## config.mk

```make
export PLATFORM = ihp-sg13g2
export DESIGN_NAME = regfile_mp_sb
export DESIGN_NICKNAME = d
export VERILOG_FILES = /design/src/rtl/cpu_pkg.sv /design/src/rtl/regfile_rd_port.sv /design/src/rtl/regfile_mp_sb.sv
export SDC_FILE = /design/constraint.sdc
export NUM_CORES = 1
export LEC_CHECK = 0
export ABC_AREA = 1
export BUFFER_PORTS_ARGS = -buffer_cell sg13g2_buf_1
export CAP_MARGIN = 20
export CORE_ASPECT_RATIO = 0.8
export CORE_MARGIN = 20
export CORE_UTILIZATION = 50
export CTS_CLUSTER_SIZE = 8
export DETAILED_ROUTE_END_ITERATION = 6
export GPL_TIMING_DRIVEN = 0
export PLACE_DENSITY_LB_ADDON = 0.08
export SLEW_MARGIN = 0
export SYNTH_ARGS = -nofsm -noshare
export SYNTH_HDL_FRONTEND = slang
export SYNTH_SLANG_ARGS = --single-unit
```

## constraint.sdc

```tcl
create_clock -name clk -period 1.2 [get_ports clk]
set_clock_uncertainty 0.2 [all_clocks]
set_input_delay 0.12 -clock clk [delete_from_list [all_inputs] [get_ports clk]]
set_output_delay 0.12 -clock clk [all_outputs]
set_load 0.1 [all_outputs]
```

## src/rtl/cpu_pkg.sv

```systemverilog
// Shared datapath sizing for the mini CPU: register width, register count and
// the address-width derivation used by decode, hazard logic and the register file.
package cpu_pkg;

  localparam int CPU_DATA_W   = 8;
  localparam int CPU_NUM_REGS = 4;

  function automatic int cpu_addr_w(input int num_regs);
    return (num_regs <= 2) ? 1 : $clog2(num_regs);
  endfunction

endpackage

```

## src/rtl/regfile_rd_port.sv

```systemverilog
// One combinational read port: committed value and busy bit, overridden by
// same-cycle write data when forwarding is enabled, and forced to zero for a hardwired R0.
module regfile_rd_port
  import cpu_pkg::*;
#(
  parameter int DATA_W   = CPU_DATA_W,
  parameter int NUM_REGS = CPU_NUM_REGS,
  parameter int BYPASS   = 1,
  parameter int ZERO_R0  = 0,
  localparam int ADDR_W  = cpu_addr_w(NUM_REGS)
) (
  input  logic [ADDR_W-1:0]   ra,
  input  logic [DATA_W-1:0]   regs [NUM_REGS],
  input  logic [NUM_REGS-1:0] busy,
  input  logic                we0,
  input  logic [ADDR_W-1:0]   wa0,
  input  logic [DATA_W-1:0]   wd0,
  input  logic                we1,
  input  logic [ADDR_W-1:0]   wa1,
  input  logic [DATA_W-1:0]   wd1,
  output logic [DATA_W-1:0]   rd,
  output logic                rd_busy
);

  logic [DATA_W-1:0] w_rd;
  logic              w_busy;

  always_comb begin
    w_rd   = regs[ra];
    w_busy = busy[ra];
    // Forwarded data is already available, so the consumer need not stall.
    if (BYPASS != 0) begin
      if (we1 && (wa1 == ra)) begin
        w_rd   = wd1;
        w_busy = 1'b0;
      end else if (we0 && (wa0 == ra)) begin
        w_rd   = wd0;
        w_busy = 1'b0;
      end
    end
    if ((ZERO_R0 != 0) && (ra == '0)) begin
      w_rd   = '0;
      w_busy = 1'b0;
    end
  end

  assign rd      = w_rd;
  assign rd_busy = w_busy;

endmodule

```

## src/rtl/regfile_mp_sb.sv

```systemverilog
// Multi-port register file: two combinational reads, two writes (port 1 wins on
// collision), optional forwarding and hardwired R0, plus a per-register busy scoreboard.
module regfile_mp_sb
  import cpu_pkg::*;
#(
  parameter int DATA_W   = CPU_DATA_W,
  parameter int NUM_REGS = CPU_NUM_REGS,
  parameter int BYPASS   = 1,
  parameter int ZERO_R0  = 0,
  localparam int ADDR_W  = cpu_addr_w(NUM_REGS)
) (
  input  logic                       clk,
  input  logic                       rst_n,
  input  logic [ADDR_W-1:0]          ra1,
  input  logic [ADDR_W-1:0]          ra2,
  output logic [DATA_W-1:0]          rd1,
  output logic [DATA_W-1:0]          rd2,
  output logic                       rd1_busy,
  output logic                       rd2_busy,
  input  logic                       we0,
  input  logic [ADDR_W-1:0]          wa0,
  input  logic [DATA_W-1:0]          wd0,
  input  logic                       we1,
  input  logic [ADDR_W-1:0]          wa1,
  input  logic [DATA_W-1:0]          wd1,
  input  logic                       iss_valid,
  input  logic [ADDR_W-1:0]          iss_addr,
  output logic                       wr_conflict,
  output logic [NUM_REGS*DATA_W-1:0] regs_flat
);

  logic [DATA_W-1:0]   r_regs [NUM_REGS];
  logic [NUM_REGS-1:0] r_busy;
  logic                r_conflict;

  logic w_we0;
  logic w_we1;
  logic w_set;

  // Writes and issues aimed at a hardwired R0 vanish before they reach any state.
  assign w_we0 = we0 && !((ZERO_R0 != 0) && (wa0 == '0));
  assign w_we1 = we1 && !((ZERO_R0 != 0) && (wa1 == '0));
  assign w_set = iss_valid && !((ZERO_R0 != 0) && (iss_addr == '0));

  always_ff @(posedge clk or negedge rst_n) begin
    if (!rst_n) begin
      for (int i = 0; i < NUM_REGS; i++) begin
        r_regs[i] <= '0;
      end
    end else begin
      for (int i = 0; i < NUM_REGS; i++) begin
        if (w_we1 && (wa1 == ADDR_W'(i))) begin
          r_regs[i] <= wd1;
        end else if (w_we0 && (wa0 == ADDR_W'(i))) begin
          r_regs[i] <= wd0;
        end
      end
    end
  end

  // A new producer issued in the same cycle an older one retires keeps the register busy.
  always_ff @(posedge clk or negedge rst_n) begin
    if (!rst_n) begin
      r_busy <= '0;
    end else begin
      for (int i = 0; i < NUM_REGS; i++) begin
        if (w_set && (iss_addr == ADDR_W'(i))) begin
          r_busy[i] <= 1'b1;
        end else if ((w_we0 && (wa0 == ADDR_W'(i))) || (w_we1 && (wa1 == ADDR_W'(i)))) begin
          r_busy[i] <= 1'b0;
        end
      end
    end
  end

  always_ff @(posedge clk or negedge rst_n) begin
    if (!rst_n) begin
      r_conflict <= 1'b0;
    end else begin
      r_conflict <= w_we0 && w_we1 && (wa0 == wa1);
    end
  end

  assign wr_conflict = r_conflict;

  generate
    for (genvar g = 0; g < NUM_REGS; g++) begin : g_flat
      assign regs_flat[g*DATA_W +: DATA_W] = r_regs[g];
    end
  endgenerate

  regfile_rd_port #(
    .DATA_W   (DATA_W),
    .NUM_REGS (NUM_REGS),
    .BYPASS   (BYPASS),
    .ZERO_R0  (ZERO_R0)
  ) u_rd1 (
    .ra      (ra1),
    .regs    (r_regs),
    .busy    (r_busy),
    .we0     (w_we0),
    .wa0     (wa0),
    .wd0     (wd0),
    .we1     (w_we1),
    .wa1     (wa1),
    .wd1     (wd1),
    .rd      (rd1),
    .rd_busy (rd1_busy)
  );

  regfile_rd_port #(
    .DATA_W   (DATA_W),
    .NUM_REGS (NUM_REGS),
    .BYPASS   (BYPASS),
    .ZERO_R0  (ZERO_R0)
  ) u_rd2 (
    .ra      (ra2),
    .regs    (r_regs),
    .busy    (r_busy),
    .we0     (w_we0),
    .wa0     (wa0),
    .wd0     (wd0),
    .we1     (w_we1),
    .wa1     (wa1),
    .wd1     (wd1),
    .rd      (rd2),
    .rd_busy (rd2_busy)
  );

endmodule
```

==> results.sh <==
export IMPL_clk_insertion_delay_late_ps=220
export IMPL_whs_endpoint="regs_flat[18]"
export IMPL_hold_viol=0
export IMPL_static_leakage_power_nw=232
export IMPL_startpoint_type="input port"
export IMPL_cts_tree="done"
export IMPL_switching_share_pct=41.4
export IMPL_rsz0062_at_grt="yes"
export IMPL_dp_hpwl_um=13800
export IMPL_core_area_um2=10600
export IMPL_drt_iter0_drc=477
export IMPL_reg2reg_to="regs_flat[6]"
export IMPL_layout_nets=687
export IMPL_cp_data_arrival_time_ps=1050
export IMPL_fin_tns_setup_ps=-2510
export IMPL_cts_path_max_buffers=2
export IMPL_die_h_um=134
export IMPL_cap_viol_max_count=0
export IMPL_wire_per_inst_um=30.5
export IMPL_layout_commonest_cell="nand2_1"
export IMPL_area_growth_pct=52.0
export IMPL_netlist_top_cells_area="dfrbpq_1 33%, nand2_1 22%, nand3_1 20%"
export IMPL_hold_class="input port to register"
export IMPL_drv_fanout=0
export IMPL_synth_top_area_cell="dfrbpq_1"
export IMPL_die_w_um=157
export IMPL_start_util_pct=52.0
export IMPL_slew_headroom_pct=82.5
export IMPL_pwr_share_comb_pct=46.9
export IMPL_syn_nets=499
export IMPL_firstDrtPassIters=4
export IMPL_n_tap_cell=0
export IMPL_crit_type="input port to primary output"
export IMPL_num_vias=4263
export IMPL_cp_end_kind="primary output"
export IMPL_gp_congestion=0.519
export IMPL_grt_max_degree=9
export IMPL_drc=0
export IMPL_syn_area_per_cell_um2=11.8
export IMPL_totalWireLength_um=20100
export IMPL_diodes=0
export IMPL_std_cell_rows=24
export IMPL_cts_htree_levels=3
export IMPL_fin_crit_sh_pct=114
export IMPL_setup_slack_ps=-166
export IMPL_num_io_pins=82
export IMPL_worstRegToRegCells=2
export IMPL_place_area_um2=6580
export IMPL_grt_pass1_wl_um=29700
export IMPL_violations="setup timing"
export IMPL_hold_path_depth=3
export IMPL_p_clk_share_pct=12.4
export IMPL_yosysWarnings=1
export IMPL_fmax_ghz=0.732
export IMPL_grt_use_total_pct=12.9
export IMPL_regToRegStartpoint="regs_flat[6]"
export IMPL_dieArea_um2=21100
export IMPL_grt_overflow=0
export IMPL_cp_required_ps=880
export IMPL_drive_gt1_share_pct=30.7
export IMPL_powerDensity_nw_per_um2=609
export IMPL_clock_root_buffer="buf_4"
export IMPL_ant_nets=0
export IMPL_ff2ff_setup_slack_ps=490
export IMPL_outcome="finished, violations left"
export IMPL_synth_top_area_share_pct=32.8
export IMPL_cts_sinks=37
export IMPL_switching_power_mw=2.12
export IMPL_max_slew_worst_pin_slew_ps=440
export IMPL_yosys_register_bits=37
export IMPL_design_area_um2=8390
export IMPL_intPower_mw=2.99
export IMPL_crit_fanout=8
export IMPL_vias_per_cell=6.47
export IMPL_clk_pin_slew_ps=40
export IMPL_synthCells=468
export IMPL_synth_cell_type_count=25
export IMPL_timing_final_setup_violations=18
export IMPL_min_from="wd1[2]"
export IMPL_drv_slew=0
export IMPL_synth_area_um2=5520
export IMPL_antenna_found_initial=0
export IMPL_grt_pass1_vias=4086
export IMPL_ir_drop_v=0.0152
export IMPL_layout_common_cells="133 x nand2_1, 121 x nand3_1, 93 x buf_1"
export IMPL_numCtsBuffers=9
export IMPL_pwr_share_seq_pct=40.8
export IMPL_period_needed_ps=1370
export IMPL_ys_seq_area_share_pct=32.8
export IMPL_portBuffers=76
-- cell type report --
class	instances	area, um^2
Timing Repair Buffer	178	2360
Inverter	41	303
Clock buffer	11	145
Clock inverter	3	16.3
Sequential cell	37	1870
Fill cell	425	2240
Multi-Input combinational cell	368	3290
Buffer	21	401
-- timing repair --
item,4_1_cts,5_1_grt
pin swaps,13,11
endpoints found under the setup margin,43,44
hold buffers,31,3
setup buffers,22,8
gates resized for setup,151,23
hold endpoints to repair,30,1
-- synth_stat cells (all sizes together) --
cell type / count
inv: 41
buf: 22
xnor2: 4
a21o: 1
a22oi: 2
a21oi: 4
nand4: 1
nor2: 5
xor2: 2
dfrbpq: 37
nand3: 121
nor3: 6
nor2b: 1
o21ai: 29
nand2: 192
-- sequential cells by signal, indices dropped and copies added, names as in the netlist --
register / count
wr_conflict: 1
r_busy: 4
regs_flat: 32
-- layer usage --
layer | GRT usage [%] | vias to the layer above | routed length (um)
Metal1 | - | 1938 | -
Metal2 | 31.9 | 1907 | 9010
Metal3 | 19.1 | 406 | 8350
Metal4 | 2.45 | 12 | 2680
Metal5 | 0 | - | 52
-- stage by stage --
stage	instances	setup slack, ps	util, %	hold WS (ps)	total power [mW]
finish	659	-166	79.0	0.116	5.11
global route	659	-231	79.0	1.58	5.27
CTS	653	-191	77.8	0.397	5.03
detailed placement	587	-909	61.9	105	4.01
global placement	544	-468	58.9	102	3.95
floorplan	468	-124	-	13.8	3.58
-- critical path: stages --
cell and delay (ps):
buf_4 90, xnor2_1 110, buf_2 120, buf_8 90
nand2_2 70, buf_8 110, nand2_2 40, nand3_1 120
nand2_2 60, buf_8 110
-- logic make-up (layout without fill, tap and decap cells) --
logic type	count (synthesis)	count (layout)	synth area share, %
AOI/OAI and AO/OA	36	36	6.05
xor gates and xnor gates	6	6	1.58
buffers and inverters	63	254	10.3
DFF	37	37	32.8
and+or+nand+nor	326	326	49.2
-- worst max path at each step --
stage                 from  slack [ps]  endpoint
floorplan           wa0[0]        -120  rd1_busy
global placement    ra1[0]        -470    rd1[5]
detailed placement  ra1[0]        -910    rd1[2]
CTS                 ra1[0]        -190    rd1[2]
global route        ra1[0]        -230    rd1[1]
finish              wa0[1]        -170    rd2[3]
-- power groups by stage --
stage / clock [mW] / combinational, mW / sequential (mW)
after CTS: 0.628 / 2.33 / 2.07
after floorplan: 0 / 0.891 / 2.69
after detailed placement: 0 / 1.92 / 2.09
after global placement: 0 / 1.85 / 2.09
final: 0.632 / 2.39 / 2.08
after global routing: 0.676 / 2.50 / 2.10
Note: power is estimated with default switching activity, not from simulation.
